File: config.mk
export PLATFORM = ihp-sg13g2
export DESIGN_NAME = display_7seg_scan_ctrl
export DESIGN_NICKNAME = d
export VERILOG_FILES = /design/src/rtl/display_7seg_scan_ctrl.sv
export SDC_FILE = /design/constraint.sdc
export NUM_CORES = 1
export LEC_CHECK = 0
export CAP_MARGIN = 20
export CORE_ASPECT_RATIO = 1.75
export CORE_MARGIN = 22
export CORE_UTILIZATION = 49
export CTS_BUF_LIST = sg13g2_buf_8
export CTS_CLUSTER_SIZE = 6
export DETAILED_ROUTE_END_ITERATION = 7
export DONT_BUFFER_PORTS = 1
export HOLD_SLACK_MARGIN = 0.1
export PLACE_DENSITY = 0.62
export SLEW_MARGIN = 30
export SYNTH_ARGS = -nofsm -noshare
export SYNTH_HDL_FRONTEND = slang
export SYNTH_SLANG_ARGS = --single-unit
export TNS_END_PERCENT = 5
File: constraint.sdc
create_clock -name clk -period 3.59 [get_ports clk]
set_input_delay 0.5385 -clock clk [delete_from_list [all_inputs] [get_ports clk]]
set_output_delay 0.5385 -clock clk [all_outputs]
set_load 0.005 [all_outputs]
File: src/rtl/display_7seg_scan_ctrl.sv
`default_nettype none
// ============================================================================
//  Module      : display_7seg_scan_ctrl
//  Description : Digit-multiplexing scheduler for a 4-digit 7-segment display.
//                Walks the enabled digits in circular order. Each digit gets a
//                blanking gap (all selects off) followed by an on-window of
//                16 PWM slices. The digit select is asserted only for slices
//                0..brightness. The scheduled digit's nibble and dot are
//                forwarded so that segment decoding can happen downstream.
//  Revision    : 1.0 - initial release
// ----------------------------------------------------------------------------
//  Parameters
//    SLICE_CYCLES : clock cycles per PWM slice (on-window = 16*SLICE_CYCLES)
//    BLANK_CYCLES : all-off cycles before each on-window (must be >= 1)
//  Ports
//    clk          in   1   system clock
//    rst          in   1   synchronous active-high reset
//    nums         in  16   four nibbles, digit i = nums[4i+3:4i]
//    nums_enable  in   4   per-digit scan enable
//    dots_enable  in   4   per-digit dot enable
//    brightness   in   4   0 = 1/16 duty .. 15 = full on-window
//    hex_sel      out  4   active-low one-hot digit select (1111 = all off)
//    digit_idx    out  2   index of the scheduled digit
//    digit_val    out  4   nibble of the scheduled digit
//    dot          out  1   dot of the scheduled digit (active-high)
//    frame_tick   out  1   one-cycle pulse when the scan wraps around
// ============================================================================
module display_7seg_scan_ctrl #(
  parameter int SLICE_CYCLES = 3125,
  parameter int BLANK_CYCLES = 500
) (
  input  logic        clk,
  input  logic        rst,
  input  logic [15:0] nums,
  input  logic [3:0]  nums_enable,
  input  logic [3:0]  dots_enable,
  input  logic [3:0]  brightness,
  output logic [3:0]  hex_sel,
  output logic [1:0]  digit_idx,
  output logic [3:0]  digit_val,
  output logic        dot,
  output logic        frame_tick
);

  // Counter widths are derived from the terminal counts so that the counters
  // never need to hold more than the last value of their range.
  localparam int SUB_W = (SLICE_CYCLES > 1) ? $clog2(SLICE_CYCLES) : 1;
  localparam int BLK_W = (BLANK_CYCLES > 1) ? $clog2(BLANK_CYCLES) : 1;

  localparam logic [SUB_W-1:0] C_SUB_LAST   = SUB_W'(SLICE_CYCLES - 1);
  localparam logic [BLK_W-1:0] C_BLK_LAST   = BLK_W'(BLANK_CYCLES - 1);
  localparam logic [3:0]       C_SLICE_LAST = 4'd15;
  localparam logic [3:0]       C_ALL_OFF    = 4'b1111;

  typedef enum logic [1:0] {
    ST_IDLE  = 2'd0,
    ST_BLANK = 2'd1,
    ST_ON    = 2'd2
  } state_t;

  // --------------------------------------------------------------------------
  // State and counters
  // --------------------------------------------------------------------------
  state_t           r_state;
  logic [SUB_W-1:0] r_sub_cnt;    // cycle within the current slice
  logic [3:0]       r_slice_cnt;  // slice within the on-window, 0..15
  logic [BLK_W-1:0] r_blank_cnt;  // cycle within the blanking gap

  // --------------------------------------------------------------------------
  // Next-value signals
  // --------------------------------------------------------------------------
  state_t           w_nxt_state;
  logic [1:0]       w_nxt_idx;
  logic [SUB_W-1:0] w_nxt_sub;
  logic [3:0]       w_nxt_slice;
  logic [BLK_W-1:0] w_nxt_blank;
  logic             w_nxt_tick;
  logic [3:0]       w_nxt_hex;
  logic [3:0]       w_nxt_val;
  logic             w_nxt_dot;

  logic [1:0]       w_lowest_idx;  // lowest enabled digit (scan start point)
  logic [1:0]       w_next_en_idx; // next enabled digit after digit_idx
  logic [1:0]       w_low_cand;
  logic [1:0]       w_next_cand;

  // Lowest set bit of nums_enable. Scanning from high to low lets the lowest
  // enabled index be the last assignment to win.
  always_comb begin
    w_lowest_idx = 2'd0;
    w_low_cand   = 2'd0;
    for (int k = 3; k >= 0; k--) begin
      w_low_cand = 2'(k);
      if (nums_enable[w_low_cand]) begin
        w_lowest_idx = w_low_cand;
      end
    end
  end

  // Circular search starting at digit_idx+1. Offsets are visited from the
  // farthest to the nearest so the nearest enabled digit wins. If none of the
  // other three digits is enabled, the current digit reselects itself; the
  // all-disabled case is handled separately by returning to IDLE.
  always_comb begin
    w_next_en_idx = digit_idx;
    w_next_cand   = digit_idx;
    for (int k = 3; k >= 1; k--) begin
      w_next_cand = digit_idx + 2'(k);
      if (nums_enable[w_next_cand]) begin
        w_next_en_idx = w_next_cand;
      end
    end
  end

  // Scheduler transition logic
  always_comb begin
    w_nxt_state = r_state;
    w_nxt_idx   = digit_idx;
    w_nxt_sub   = r_sub_cnt;
    w_nxt_slice = r_slice_cnt;
    w_nxt_blank = r_blank_cnt;
    w_nxt_tick  = 1'b0;

    if (nums_enable == 4'b0000) begin
      // Nothing left to scan: park immediately, from any state, without
      // signalling a frame boundary.
      w_nxt_state = ST_IDLE;
      w_nxt_idx   = 2'd0;
      w_nxt_sub   = '0;
      w_nxt_slice = 4'd0;
      w_nxt_blank = '0;
    end else begin
      case (r_state)
        ST_IDLE: begin
          w_nxt_state = ST_BLANK;
          w_nxt_idx   = w_lowest_idx;
          w_nxt_blank = '0;
        end

        ST_BLANK: begin
          if (r_blank_cnt == C_BLK_LAST) begin
            w_nxt_state = ST_ON;
            w_nxt_sub   = '0;
            w_nxt_slice = 4'd0;
          end else begin
            w_nxt_blank = r_blank_cnt + 1'b1;
          end
        end

        ST_ON: begin
          if (r_sub_cnt == C_SUB_LAST) begin
            w_nxt_sub = '0;
            if (r_slice_cnt == C_SLICE_LAST) begin
              // Last cycle of the on-window: hand over to the next digit.
              w_nxt_state = ST_BLANK;
              w_nxt_idx   = w_next_en_idx;
              w_nxt_blank = '0;
              w_nxt_tick  = (w_next_en_idx <= digit_idx);
            end else begin
              w_nxt_slice = r_slice_cnt + 4'd1;
            end
          end else begin
            w_nxt_sub = r_sub_cnt + 1'b1;
          end
        end

        default: begin
          w_nxt_state = ST_IDLE;
          w_nxt_idx   = 2'd0;
          w_nxt_sub   = '0;
          w_nxt_slice = 4'd0;
          w_nxt_blank = '0;
        end
      endcase
    end
  end

  // Output values are computed from the state being entered so that the
  // registered outputs describe the same cycle as the registered state.
  // The enable bit is checked live so a digit disabled mid-window goes dark
  // on the next cycle while its window keeps running.
  always_comb begin
    w_nxt_hex = C_ALL_OFF;
    w_nxt_val = 4'd0;
    w_nxt_dot = 1'b0;
    if (w_nxt_state != ST_IDLE) begin
      w_nxt_val = nums[{w_nxt_idx, 2'b00} +: 4];
      w_nxt_dot = dots_enable[w_nxt_idx];
      if ((w_nxt_state == ST_ON) && (w_nxt_slice <= brightness) &&
          nums_enable[w_nxt_idx]) begin
        w_nxt_hex = ~(4'b0001 << w_nxt_idx);
      end
    end
  end

  // --------------------------------------------------------------------------
  // State, counter and output registers
  // --------------------------------------------------------------------------
  always_ff @(posedge clk) begin
    if (rst) begin
      r_state     <= ST_IDLE;
      r_sub_cnt   <= '0;
      r_slice_cnt <= 4'd0;
      r_blank_cnt <= '0;
      digit_idx   <= 2'd0;
      hex_sel     <= C_ALL_OFF;
      digit_val   <= 4'd0;
      dot         <= 1'b0;
      frame_tick  <= 1'b0;
    end else begin
      r_state     <= w_nxt_state;
      r_sub_cnt   <= w_nxt_sub;
      r_slice_cnt <= w_nxt_slice;
      r_blank_cnt <= w_nxt_blank;
      digit_idx   <= w_nxt_idx;
      hex_sel     <= w_nxt_hex;
      digit_val   <= w_nxt_val;
      dot         <= w_nxt_dot;
      frame_tick  <= w_nxt_tick;
    end
  end

endmodule
`default_nettype wire

; ---- Yosys cells after proc, flatten, opt, wreduce, memory -nomap -nowiden
; Cells that the tools add are included.
[classes]
reduce_logical = 11
add_sub_neg = 6
n_div = 0
shift = 2
n_mul = 0
eq_ne = 10
mux = 38
n_lt_le_gt_ge = 6
bitwise = 7
[ops]
columns = op, count
row1 = 12-bit case mux with 3 select lines, 1
row2 = 2-bit two-way mux, 14
row3 = 9-bit two-way mux, 3
row4 = 12-bit two-way mux, 2
row5 = 9-bit case mux with 2 select lines, 1
row6 = 4-bit two-way mux, 4
row7 = 16-bit by 5-bit variable part select with 4-bit output, 1
row8 = "12-bit by 1-bit adder with 12-bit output, second input constant", 1
row9 = "12-bit == test, second input constant", 1
row10 = "2-bit by 3-bit less-than comparator with 1-bit output, second input constant", 4
row11 = 2-bit case mux with 3 select lines, 2
row12 = 4-bit case mux with 3 select lines, 1
row13 = 1-bit binary-select mux with 2-bit select, 5
row14 = "9-bit by 1-bit adder with 9-bit output, second input constant", 1
row15 = "9-bit == test, second input constant", 1
row16 = "2-bit != test, second input constant", 4
row17 = 1-bit inverter, 6
row18 = 1-bit two-way mux, 5
row19 = 5-bit OR reduction, 1
row20 = "2-bit adder, second input constant", 2
row21 = "4-bit by 1-bit adder with 4-bit output, second input constant", 1
row22 = "2-bit == test, second input constant", 2
row23 = "4-bit == test, second input constant", 1
row24 = 4-bit less-or-equal comparator, 1
row25 = 13 further kinds, 15
[totals]
in_bits = 30
n_memories = 0
register_bits = 39
latchBits = 0
elab_cells = 89
out_inout_bits = 12
rom_bits = 0
ramBits = 0

; ---- Depth between registers and ports, before layout
; Gate-level depths: netlist (run 1).
[depth]
word_depth = 15
mapped_depth = 9
mapped_depth_nobuf = 7

; ---- Least setup slack after synthesis (run 1)
; Ideal clock, no wire load.
[synth_timing]
path_type = input -> register
start = in nums_enable[3]
end = reg digit_val[0]
setup_time_ns = 0.119
required_ns = 3.471
stages = 8
t_arrival_ns = 1.444
slack_ns = 2.027
n_path_buf = 2
path_cell_list = nor2b_1 a21oi_1 a22oi_1 a221oi_1 buf_4 buf_4 mux2_1 a21o_1
[synth_between]
elab_chain_len = 10
word_cells_on_any_way = 23
cone_classes = shift: 1 / mux: 18 / bitwise: 1 / reduce/logical: 3
[synth_rtl]
columns = element, line
row1 = start: declaration, 35  ; input logic [3:0] nums_enable,
row2 = 1-bit binary-select mux with 2-bit select, 109  ; if (nums_enable[w_next_cand]) begin
row3 = 1-bit two-way mux (implied by the code), 109
row4 = 2-bit two-way mux (3 in a row), 109
row5 = 2-bit two-way mux, 153  ; if (r_slice_cnt == C_SLICE_LAST) begin
row6 = 2-bit two-way mux, 151  ; if (r_sub_cnt == C_SUB_LAST) begin
row7 = 2-bit case mux with 3 select lines, 133  ; case (r_state)
row8 = 2-bit two-way mux, 124  ; if (nums_enable == 4'b0000) begin
row9 = 16-bit by 5-bit variable part select with 4-bit output, 187  ; w_nxt_val = nums[{w_nxt_idx, 2'b00} +: 4];
row10 = end signal: assignment, 217  ; digit_val <= w_nxt_val;
row11 = end: declaration, 40  ; output logic [3:0] digit_val,
; Several ways; a longest one is shown, not always the timed one. The select of a mux whose other input is x is not followed.
; A chain may end at the register's enable or synchronous reset.

; ---- Worst setup path after layout (run 1)
[layout_timing]
start = reg r_slice_cnt[2]
end = reg digit_val[3]
[layout_between]
elab_chain_len = 8
word_cells_on_any_way = 13
cone_classes = eq/ne: 1 / shift: 1 / mux: 8 / bitwise: 1 / reduce/logical: 2
[layout_rtl]
columns = element, line
row1 = start: declaration, 66  ; logic [3:0] r_slice_cnt;
row2 = start signal: assignment, 213  ; r_slice_cnt <= w_nxt_slice;
row3 = 4-bit == test (*), 153
row4 = branches (longest 7 deep; another with 16-bit by 5-bit variable part select with 4-bit output), --
; Mark *: on every way between the ends.

==> impl_metrics.py, run 1 <==
metrics = {
    "clock_network": {
        "ctsLongestPathBuffers": 2,
        "post-cts-setup-buffers": 0,
        "clock_sinks": 39,
        "cts_buffers": 9,
        "ctsHoldBuffers": 0,
        "htree_levels": 3,
        "cts.repair.resized": 0,
        "path_clk_slew_ns": 0.03,
        "clock_tree.root_cell": "buf_8",
        "clock_latency_ns": 0.17,
        "cts_tree": "built",
    },
    "layout": {
        "post-route-util": 0.5579,
        "drive_gt1_frac": 0.05793,
        "n_fill_cell": 494,
        "area_growth_pct": 9.809,
        "instances_no_fill": 328,
        "nets": 359,
        "finalInstanceArea_um2": 4794,
        "n_antenna_cell": 0,
    },
    "synthesis": {
        "ys_warn_count": 1,
        "yosysSeqAreaShare": 0.4377,
        "yosysMostFrequentCell": "dfrbpq_1",
        "syn_inst": 282,
        "synth.top_cell.area_share": 0.4377,
        "synthFlopType": "dfrbpq_1",
        "yosysUniqueCellTypes": 39,
        "syn_area_per_cell_um2": 15.48,
        "synth.area.top_cells": "dfrbpq_1 (44%), nor2_1 (5.5%), a21oi_1 (5.0%)",
        "syn-cell-area_um2": 4365,
        "ys_ff_latch": 39,
        "synth_top_cells_by_count": "dfrbpq_1 (39), nor2_1 (33), a21oi_1 (24)",
        "yosys.area.top_type": "dfrbpq_1",
    },
    "global_route": {
        "grt_max_degree": 9,
        "grt_pass1_wl_um": 12850,
        "antenna_found_initial": 0,
        "grt_pass1_vias": 1958,
        "gr-usage-all-layers": 0.06032,
        "gr-total-overflow": 0,
    },
    "die": {
        "design.core.area_um2": 8593,
        "io_pins": 42,
        "dieHeight_um": 168.9,
        "die-area_um2": 19480,
        "die_width_um": 115.4,
        "rows": 32,
        "initial_core_util": 0.5080,
        "taps": 0,
    },
    "placement": {
        "dp.cells": 318,
        "gp_congestion": 0.5278,
        "dpl_worst_slack_ns": 1.477,
        "placed_cell_area_um2": 4576,
        "numPortBuffers": 0,
        "place_hpwl_um": 6443,
    },
    "detailed_routing": {
        "drt_iter0_markers": 105,
        "wl_per_cell_um": 24.55,
        "vias": 2084,
        "metal4WireLength_um": 529,
        "drc": 0,
        "via_per_inst": 6.354,
        "highest_layer": "Metal4",
        "wl_metal2_um": 4615,
        "routed_wl_um": 8053,
        "dr_wl_metal3_um": 2908,
        "drt_first_pass_iters": 4,
        "ant_nets": 0,
    },
    "run_status": {
        "run_status": "complete, no violations",
    },
    "power": {
        "max-vdd-ir-drop_v": 0.001252,
        "power.density_nw_per_um2": 195.2,
        "leakage_nw": 252.6,
    },
    "sta": {
        "hold_violations": 0,
        "worst_pin_slew_ns": 0.5809,
        "period_needed_ns": 2.044,
        "fin_skew_ns": 0.002568,
        "period_share": 0.5692,
        "tns_ns": 0,
        "max-slew-margin-rel": 0.7683,
        "setup_ws_ns": 1.546,
        "grt_setup_unrepaired": "no",
        "slew_viol_final": 0,
        "fmax_mhz": 489.3,
        "drv_fanout": 0,
        "finalSetupViolCount": 0,
    },
    "worst_setup_path": {
        "crit_path_max_incr_delay_ns": 0.51,
        "path_buf_inv": 1,
        "crit_path_end_kind": "flop",
        "crit_start": "r_slice_cnt[2]$_SDFF_PP0_",
        "crit_fanout": 8,
        "r2r-start": "r_slice_cnt[2]$_SDFF_PP0_",
        "critPathKind": "reg -> reg",
        "cp_top_family": "compound AO/OA/AOI/OAI gates",
        "crit_required_ns": 3.65,
        "critPathLaunchType": "flop",
        "path_cells": "nand4_1 -> nor4_1 -> nand2_1 -> a221oi_1 -> buf_1 -> mux2_1 -> and3_1 -> a21o_1",
        "crit_arrival_ns": 2.10,
        "crit_slowest_cell": "a221oi_1",
    },
    "min_path": {
        "hold_class": "reg -> reg",
        "min_from": "r_sub_cnt[11]$_SDFFE_PP0P_",
    },
    "run": {
        "maxCapViolCount": 0,
    },
}
[tightest hold or removal path: stages (launching register included)]
cell	delay, ns
dfrbpq_1	0.18
nand2_1	0.05
a21oi_2	0.05
[power by group]
| part | total, mW | switching [mW] | internal [mW] |
|---|---|---|---|
| clock network | 0.298 | 0.113 | 0.185 |
| logic | 0.0434 | 0.0258 | 0.0176 |
| registers | 0.595 | 0.00368 | 0.591 |
| total | 0.936 | 0.143 | 0.793 |
[path summary, 6_finish.rpt]
path,slack (ns),end,cells past startpoint
max reg2reg,1.55,digit_val[3]$_SDFF_PP0_,8
min reg2reg,0.32,r_sub_cnt[11]$_SDFFE_PP0P_,2
max,1.55,digit_val[3]$_SDFF_PP0_,8
min,0.32,r_sub_cnt[11]$_SDFFE_PP0P_,2
[cell usage in the layout, fill, tap and decap left out, drive strengths merged]
| cell | synthesis | routed |
|---|---|---|
| and4 | 3 | 3 |
| nand2b | 7 | 7 |
| nand4 | 11 | 11 |
| nor2 | 35 | 35 |
| inv | 14 | 15 |
| or2 | 5 | 5 |
| mux2 | 11 | 11 |
| or3 | 1 | 1 |
| tiehi | 1 | 39 |
| a22oi | 3 | 3 |
| nand3 | 8 | 8 |
| and3 | 5 | 5 |
| xnor2 | 4 | 4 |
| nor4 | 10 | 10 |
| xor2 | 6 | 6 |
| dfrbpq | 39 | 39 |
| buf | 10 | 17 |
| o21ai | 20 | 20 |
| and2 | 10 | 10 |
| a221oi | 4 | 4 |
| or4 | 3 | 3 |
| a21oi | 25 | 25 |
| nor2b | 7 | 7 |
| a21o | 7 | 7 |
| nand2 | 17 | 17 |
| nand3b | 7 | 7 |
| nor3 | 9 | 9 |
[cell type report]
type / instances / area, um^2 / area share
clock buffer: 9 / 212.3 / 0.04428
clock inverter: 1 / 5.443 / 0.001136
inverter: 14 / 76.20 / 0.01590
multi-input combinational: 218 / 2248 / 0.4690
sequential: 39 / 1911 / 0.3986
tie: 39 / 283.0 / 0.05905
timing repair buffer: 8 / 58.06 / 0.01211
[registers in the layout, indices dropped and copies added, names as in the netlist]
name and flops:
frame_tick 1, dot 1, hex_sel 4, r_state 2, digit_val 4, r_slice_cnt 4
r_sub_cnt 12, digit_idx 2, r_blank_cnt 9
[metrics by stage]
stage | total power, mW | hold slack, ns
2_1_floorplan | 0.6367 | 0.2870
3_3_place_gp | 0.6424 | 0.3079
3_5_place_dp | 0.6426 | 0.3153
4_1_cts | 0.9443 | 0.3229
5_1_grt | 0.9683 | 0.3532
6_report | 0.9358 | 0.3176
[per-layer routing]
metal / up-vias / GRT usage
Metal4: 0 / 0
Metal5: - / 0
Metal1: 1083 / -
Metal2: 920 / 0.1823
Metal3: 81 / 0.07451
[cell families after synthesis]
family / after synthesis / share of synthesized area
DFF: 39 / 0.4377
other: 1 / 0.001663
muxes: 11 / 0.04614
AOI/OAI and AO/OA: 59 / 0.1359
buffers and inverters: 24 / 0.04572
and+or+nand+nor: 138 / 0.2997
xor gates and xnor gates: 10 / 0.03325
No activity file was read; power rests on OpenSTA's default activity.
==> inputs of run 2 (changes only) <==
Clock period 3.59 ns to 2 ns, I/O delays scaled along.
==> impl_metrics.py, run 2 (synthesis results as in run 1) <==
metrics = {
    "sta": {
        "worst_pin_slew_ns": 0.3493,
        "finalSetupViolCount": 0,
        "hold_violations": 0,
        "fmax_mhz": 550.8,
        "drv_fanout": 0,
        "period_needed_ns": 1.816,
        "grt_setup_unrepaired": "no",
        "max-slew-margin-rel": 0.8607,
        "slew_viol_final": 0,
        "tns_ns": 0,
        "fin_skew_ns": 0.003913,
        "period_share": 0.9078,
    },
    "detailed_routing": {
        "drt_first_pass_iters": 4,
        "drc": 0,
        "via_per_inst": 6.348,
        "wl_metal2_um": 4758,
        "vias": 2095,
        "metal4WireLength_um": 501,
        "drt_iter0_markers": 142,
        "routed_wl_um": 8201,
        "wl_per_cell_um": 24.85,
        "dr_wl_metal3_um": 2941,
        "ant_nets": 0,
    },
    "clock_network": {
        "htree_levels": 3,
        "clock_tree.root_cell": "buf_8",
        "ctsHoldBuffers": 0,
        "path_clk_slew_ns": 0.03,
        "cts_tree": "built",
        "cts.repair.resized": 0,
        "clock_sinks": 39,
        "cts_buffers": 9,
        "clock_latency_ns": 0.17,
        "post-cts-setup-buffers": 0,
        "ctsLongestPathBuffers": 2,
    },
    "placement": {
        "numPortBuffers": 0,
        "gp_congestion": 0.5206,
        "place_hpwl_um": 6598,
    },
    "global_route": {
        "gr-total-overflow": 0,
        "antenna_found_initial": 0,
        "grt_pass1_vias": 1935,
        "gr-usage-all-layers": 0.06084,
        "grt_pass1_wl_um": 12820,
        "grt_max_degree": 9,
    },
    "min_path": {
        "min_from": "nums_enable[0]",
        "hold_end": "hex_sel[0]$_SDFF_PP1_",
        "hold_depth": 2,
        "hold_class": "in -> reg",
    },
    "worst_setup_path": {
        "crit_path_end_kind": "flop",
        "rrSetupSlack_ns": 0.18,
        "reg2reg_depth": 8,
        "regToRegEndpoint": "dot$_SDFF_PP0_",
        "crit_arrival_ns": 1.87,
        "crit_fanout": 8,
        "r2r-start": "r_slice_cnt[2]$_SDFF_PP0_",
        "critPathLaunchType": "flop",
        "critPathKind": "reg -> reg",
        "crit_required_ns": 2.05,
    },
    "power": {
        "leakage_nw": 247.3,
        "max-vdd-ir-drop_v": 0.002182,
        "power.density_nw_per_um2": 349.2,
    },
    "layout": {
        "n_antenna_cell": 0,
        "top_regs": "r_sub_cnt: 12 flops, r_blank_cnt: 9 flops",
        "nets": 361,
        "drive_gt1_frac": 0.05758,
        "largest_reg_flops": 12,
        "post-route-util": 0.5595,
        "largest_register": "r_sub_cnt",
        "final_cell_mix": "dfrbpq_1 (39), tiehi (39), nor2_1 (33)",
        "area_growth_pct": 10.14,
    },
    "die": {
        "rows": 32,
        "io_pins": 42,
        "die-area_um2": 19480,
        "dieHeight_um": 168.9,
        "die_width_um": 115.4,
        "design.core.area_um2": 8593,
        "taps": 0,
        "initial_core_util": 0.5080,
    },
    "run": {
        "maxCapViolCount": 0,
    },
    "run_status": {
        "run_status": "complete, no violations",
    },
}
-- run 2: cell count changes in the layout (fill, tap and decap cells not counted) --
cell / before / now
buf_1: 8 / 10
-- run 2: worst max path at each step --
stage	slack, ns	startpoint	endpoint
2_1_floorplan	0.56	r_state[0]$_SDFF_PP0_	r_sub_cnt[11]$_SDFFE_PP0P_
3_3_place_gp	0.29	r_slice_cnt[2]$_SDFF_PP0_	digit_val[2]$_SDFF_PP0_
3_5_place_dp	0.17	r_slice_cnt[2]$_SDFF_PP0_	digit_val[2]$_SDFF_PP0_
4_1_cts	0.18	r_slice_cnt[3]$_SDFF_PP0_	digit_val[2]$_SDFF_PP0_
5_1_grt	0.01	r_slice_cnt[2]$_SDFF_PP0_	dot$_SDFF_PP0_
6_report	0.18	r_slice_cnt[2]$_SDFF_PP0_	dot$_SDFF_PP0_
-- run 2: cell type report --
cell class,count,area [um^2]
inverter,14,76.20
sequential,39,1911
tie,39,283.0
clock buffer,9,212.3
clock inverter,1,5.443
fill,513,3785
timing repair buffer,10,72.58
multi-input combinational,218,2248
-- run 2: where the power goes --
part	total [mW]	internal [mW]	switching, mW
Clock	0.532	0.331	0.201
Sequential	1.07	1.06	0.00726
Combinational	0.0785	0.0318	0.0467
Total	1.68	1.42	0.255
-- run 2: metal layers --
layer   GRT usage  share of wire
Metal5          0              0
Metal4          0          0.061
Metal2     0.1863           0.58
Metal3    0.07343           0.36
-- run 2: metrics by stage --
stage | area, um^2 | hold slack [ns] | cells | power, mW | setup slack (ns)
4_1_cts | 4808 | 0.2852 | 330 | 1.697 | 0.1799
3_3_place_gp | 4590 | 0.3219 | 320 | 1.154 | 0.2900
6_report | 4808 | 0.3008 | 330 | 1.679 | 0.1845
3_5_place_dp | 4590 | 0.3175 | 320 | 1.155 | 0.1716
5_1_grt | 4808 | 0.2938 | 330 | 1.741 | 0.01124
2_1_floorplan | 4641 | 0.2870 | 320 | 1.143 | 0.5610
-- run 2: critical path, stage by stage (launching register included) --
cell,delay [ns]
dfrbpq_1,0.23
nand4_1,0.20
nor4_1,0.15
nand2_1,0.11
a221oi_1,0.33
buf_1,0.28
mux2_1,0.21
and3_1,0.08
a21o_1,0.10
==> inputs of run 3 (changes only) <==
Settings changed: ABC_AREA set to 1, CORE_MARGIN 22 to 35.
==> impl_metrics.py, run 3 <==
metrics = {
    "placement": {
        "place_hpwl_um": 7314,
        "placed_cell_area_um2": 4730,
        "dp.cells": 386,
        "numPortBuffers": 0,
        "gp_congestion": 0.5063,
    },
    "clock_network": {
        "ctsHoldBuffers": 0,
        "cts.repair.resized": 0,
        "htree_levels": 3,
        "clock_latency_ns": 0.18,
        "clock_sinks": 39,
        "clock_tree.root_cell": "buf_8",
        "cts_buffers": 9,
        "post-cts-setup-buffers": 0,
        "ctsLongestPathBuffers": 2,
        "cts_tree": "built",
        "path_clk_slew_ns": 0.03,
    },
    "min_path": {
        "min_from": "rst",
        "hold_depth": 1,
        "hold_end": "digit_idx[0]$_SDFF_PP0_",
        "hold_class": "in -> reg",
    },
    "detailed_routing": {
        "drt_iter0_markers": 99,
        "routed_wl_um": 8935,
        "wl_per_cell_um": 22.56,
        "ant_nets": 0,
        "drt_first_pass_iters": 4,
        "via_per_inst": 5.424,
        "vias": 2148,
        "drc": 0,
    },
    "global_route": {
        "antenna_found_initial": 0,
        "grt_max_degree": 9,
        "grt_pass1_vias": 2088,
        "grt_pass1_wl_um": 13420,
        "gr-total-overflow": 0,
        "gr-usage-all-layers": 0.04467,
    },
    "synthesis": {
        "ys_ff_latch": 39,
        "ys_warn_count": 1,
        "syn-cell-area_um2": 4442,
        "yosys.area.top_type": "dfrbpq_1",
        "yosysMostFrequentCell": "nand2_1",
        "synth_top_cells_by_count": "nand2_1 (74), nor2_1 (55), inv_1 (42)",
        "syn_area_per_cell_um2": 12.91,
        "synthFlopType": "dfrbpq_1",
        "yosysUniqueCellTypes": 28,
        "syn_inst": 344,
        "yosysSeqAreaShare": 0.4302,
        "synth.area.top_cells": "dfrbpq_1 (43%), nand2_1 (12%), nor2_1 (9.0%)",
        "synth.top_cell.area_share": 0.4302,
    },
    "worst_setup_path": {
        "rrSetupSlack_ns": 0.33,
        "path_cells": "buf_1 -> xor2_1 -> nand2_2 -> nand2_1 -> nor2_1 -> nor2b_2 -> nand3_1 -> nand2_1 -> nand2_2 -> nand2_2 -> nand2_2 -> nor2_2 -> nand2_1 -> nand2_1 -> nor2_1 -> nor2_1",
        "critPathKind": "reg -> reg",
        "crit_arrival_ns": 1.72,
        "crit_slowest_cell": "buf_1",
        "crit_required_ns": 2.05,
        "reg2reg_depth": 16,
        "crit_path_max_incr_delay_ns": 0.23,
        "r2r-start": "digit_idx[0]$_SDFF_PP0_",
        "critPathLaunchType": "flop",
        "regToRegEndpoint": "digit_val[3]$_SDFF_PP0_",
        "crit_path_end_kind": "flop",
        "crit_fanout": 8,
    },
    "sta": {
        "slew_viol_final": 0,
        "finalSetupViolCount": 0,
        "max-slew-margin-rel": 0.8407,
        "grt_setup_unrepaired": "no",
        "tns_ns": 0,
        "drv_fanout": 0,
        "worst_pin_slew_ns": 0.3995,
        "fin_skew_ns": 0.004160,
        "fmax_mhz": 597.8,
        "period_needed_ns": 1.673,
        "hold_violations": 0,
        "period_share": 0.8363,
    },
    "die": {
        "die-area_um2": 27820,
        "rows": 32,
        "taps": 0,
        "dieHeight_um": 196.0,
        "design.core.area_um2": 8651,
        "die_width_um": 142.0,
        "initial_core_util": 0.5134,
        "io_pins": 42,
    },
    "layout": {
        "drive_gt1_frac": 0.1237,
        "layout_commonest_cell": "nand2_1",
        "finalInstanceArea_um2": 4948,
        "final_cell_mix": "nand2_1 (74), nor2_1 (55), inv_1 (43)",
        "largest_register": "r_sub_cnt",
        "largest_reg_flops": 12,
        "area_growth_pct": 11.40,
        "n_fill_cell": 526,
        "n_antenna_cell": 0,
        "nets": 427,
        "instances_no_fill": 396,
        "top_regs": "r_sub_cnt: 12 flops, r_blank_cnt: 9 flops",
    },
    "run": {
        "maxCapViolCount": 0,
    },
    "power": {
        "leakage_nw": 242.8,
        "max-vdd-ir-drop_v": 0.003434,
        "power.density_nw_per_um2": 345.7,
    },
    "run_status": {
        "run_status": "complete, no violations",
    },
}
[run 3: through the flow]
| step | hold slack [ns] | power, mW | utilization | worst slack (ns) |
|---|---|---|---|---|
| 6_report | 0.1798 | 1.710 | 0.5719 | 0.3273 |
| 5_1_grt | 0.1640 | 1.776 | 0.5719 | 0.1315 |
| 4_1_cts | 0.1712 | 1.727 | 0.5719 | 0.3098 |
| 3_5_place_dp | 0.2849 | 1.177 | 0.5468 | 0.3261 |
| 3_3_place_gp | 0.2615 | 1.177 | 0.5468 | 0.3645 |
| 2_1_floorplan | 0.2507 | 1.157 | - | 0.6972 |
[run 3: worst max path at each step]
| stage | startpoint | end | slack, ns | cells past startpoint |
|---|---|---|---|---|
| floorplan | digit_idx[1]$_SDFF_PP0_ | digit_val[1]$_SDFF_PP0_ | 0.70 | 16 |
| global placement | digit_idx[0]$_SDFF_PP0_ | digit_val[3]$_SDFF_PP0_ | 0.36 | 16 |
| detailed placement | digit_idx[0]$_SDFF_PP0_ | hex_sel[2]$_SDFF_PP1_ | 0.33 | 16 |
| CTS | digit_idx[0]$_SDFF_PP0_ | hex_sel[2]$_SDFF_PP1_ | 0.31 | 16 |
| global route | digit_idx[0]$_SDFF_PP0_ | digit_val[0]$_SDFF_PP0_ | 0.13 | 16 |
| finish | digit_idx[0]$_SDFF_PP0_ | digit_val[3]$_SDFF_PP0_ | 0.33 | 16 |
[run 3: layout make-up]
type	count	area [um^2]	area share
Clock buffer	9	212.3	0.04290
Clock inverter	1	5.443	0.001100
Inverter	47	275.8	0.05574
Multi-Input combinational cell	256	2224	0.4496
Sequential cell	39	1911	0.3861
Tie cell	39	283.0	0.05721
Timing Repair Buffer	5	36.29	0.007334
[run 3: kinds of logic (layout without fill, tap and decap cells)]
| family | Yosys count | after routing | share of synthesized area |
|---|---|---|---|
| buf+inv | 48 | 62 | 0.06741 |
| other cells | 1 | 39 | 0.001634 |
| simple gates | 213 | 213 | 0.4040 |
| xor+xnor | 3 | 3 | 0.009805 |
| flops | 39 | 39 | 0.4302 |
| compound gates | 40 | 40 | 0.08696 |
[run 3: layer usage]
layer	GRT usage	vias to the layer above	routed length, um	share of wire
Metal3	0.06155	27	3437	0.38
Metal5	0	-	0	0
Metal2	0.1230	932	5332	0.60
Metal4	0	0	165	0.018
Metal1	-	1189	-	-
[run 3: worst max-delay path: cells and delay by family (launching register included)]
kind                      cells  cell delay, ns
xor gates and xnor gates      1            0.18
and+or+nand+nor              14            0.95
DFF                           1            0.19
buffers and inverters         1            0.23
[run 3: where the power goes]
group / internal (mW) / switching, mW
Sequential: 1.06 / 0.00777
Combinational: 0.0325 / 0.0673
Clock: 0.331 / 0.210
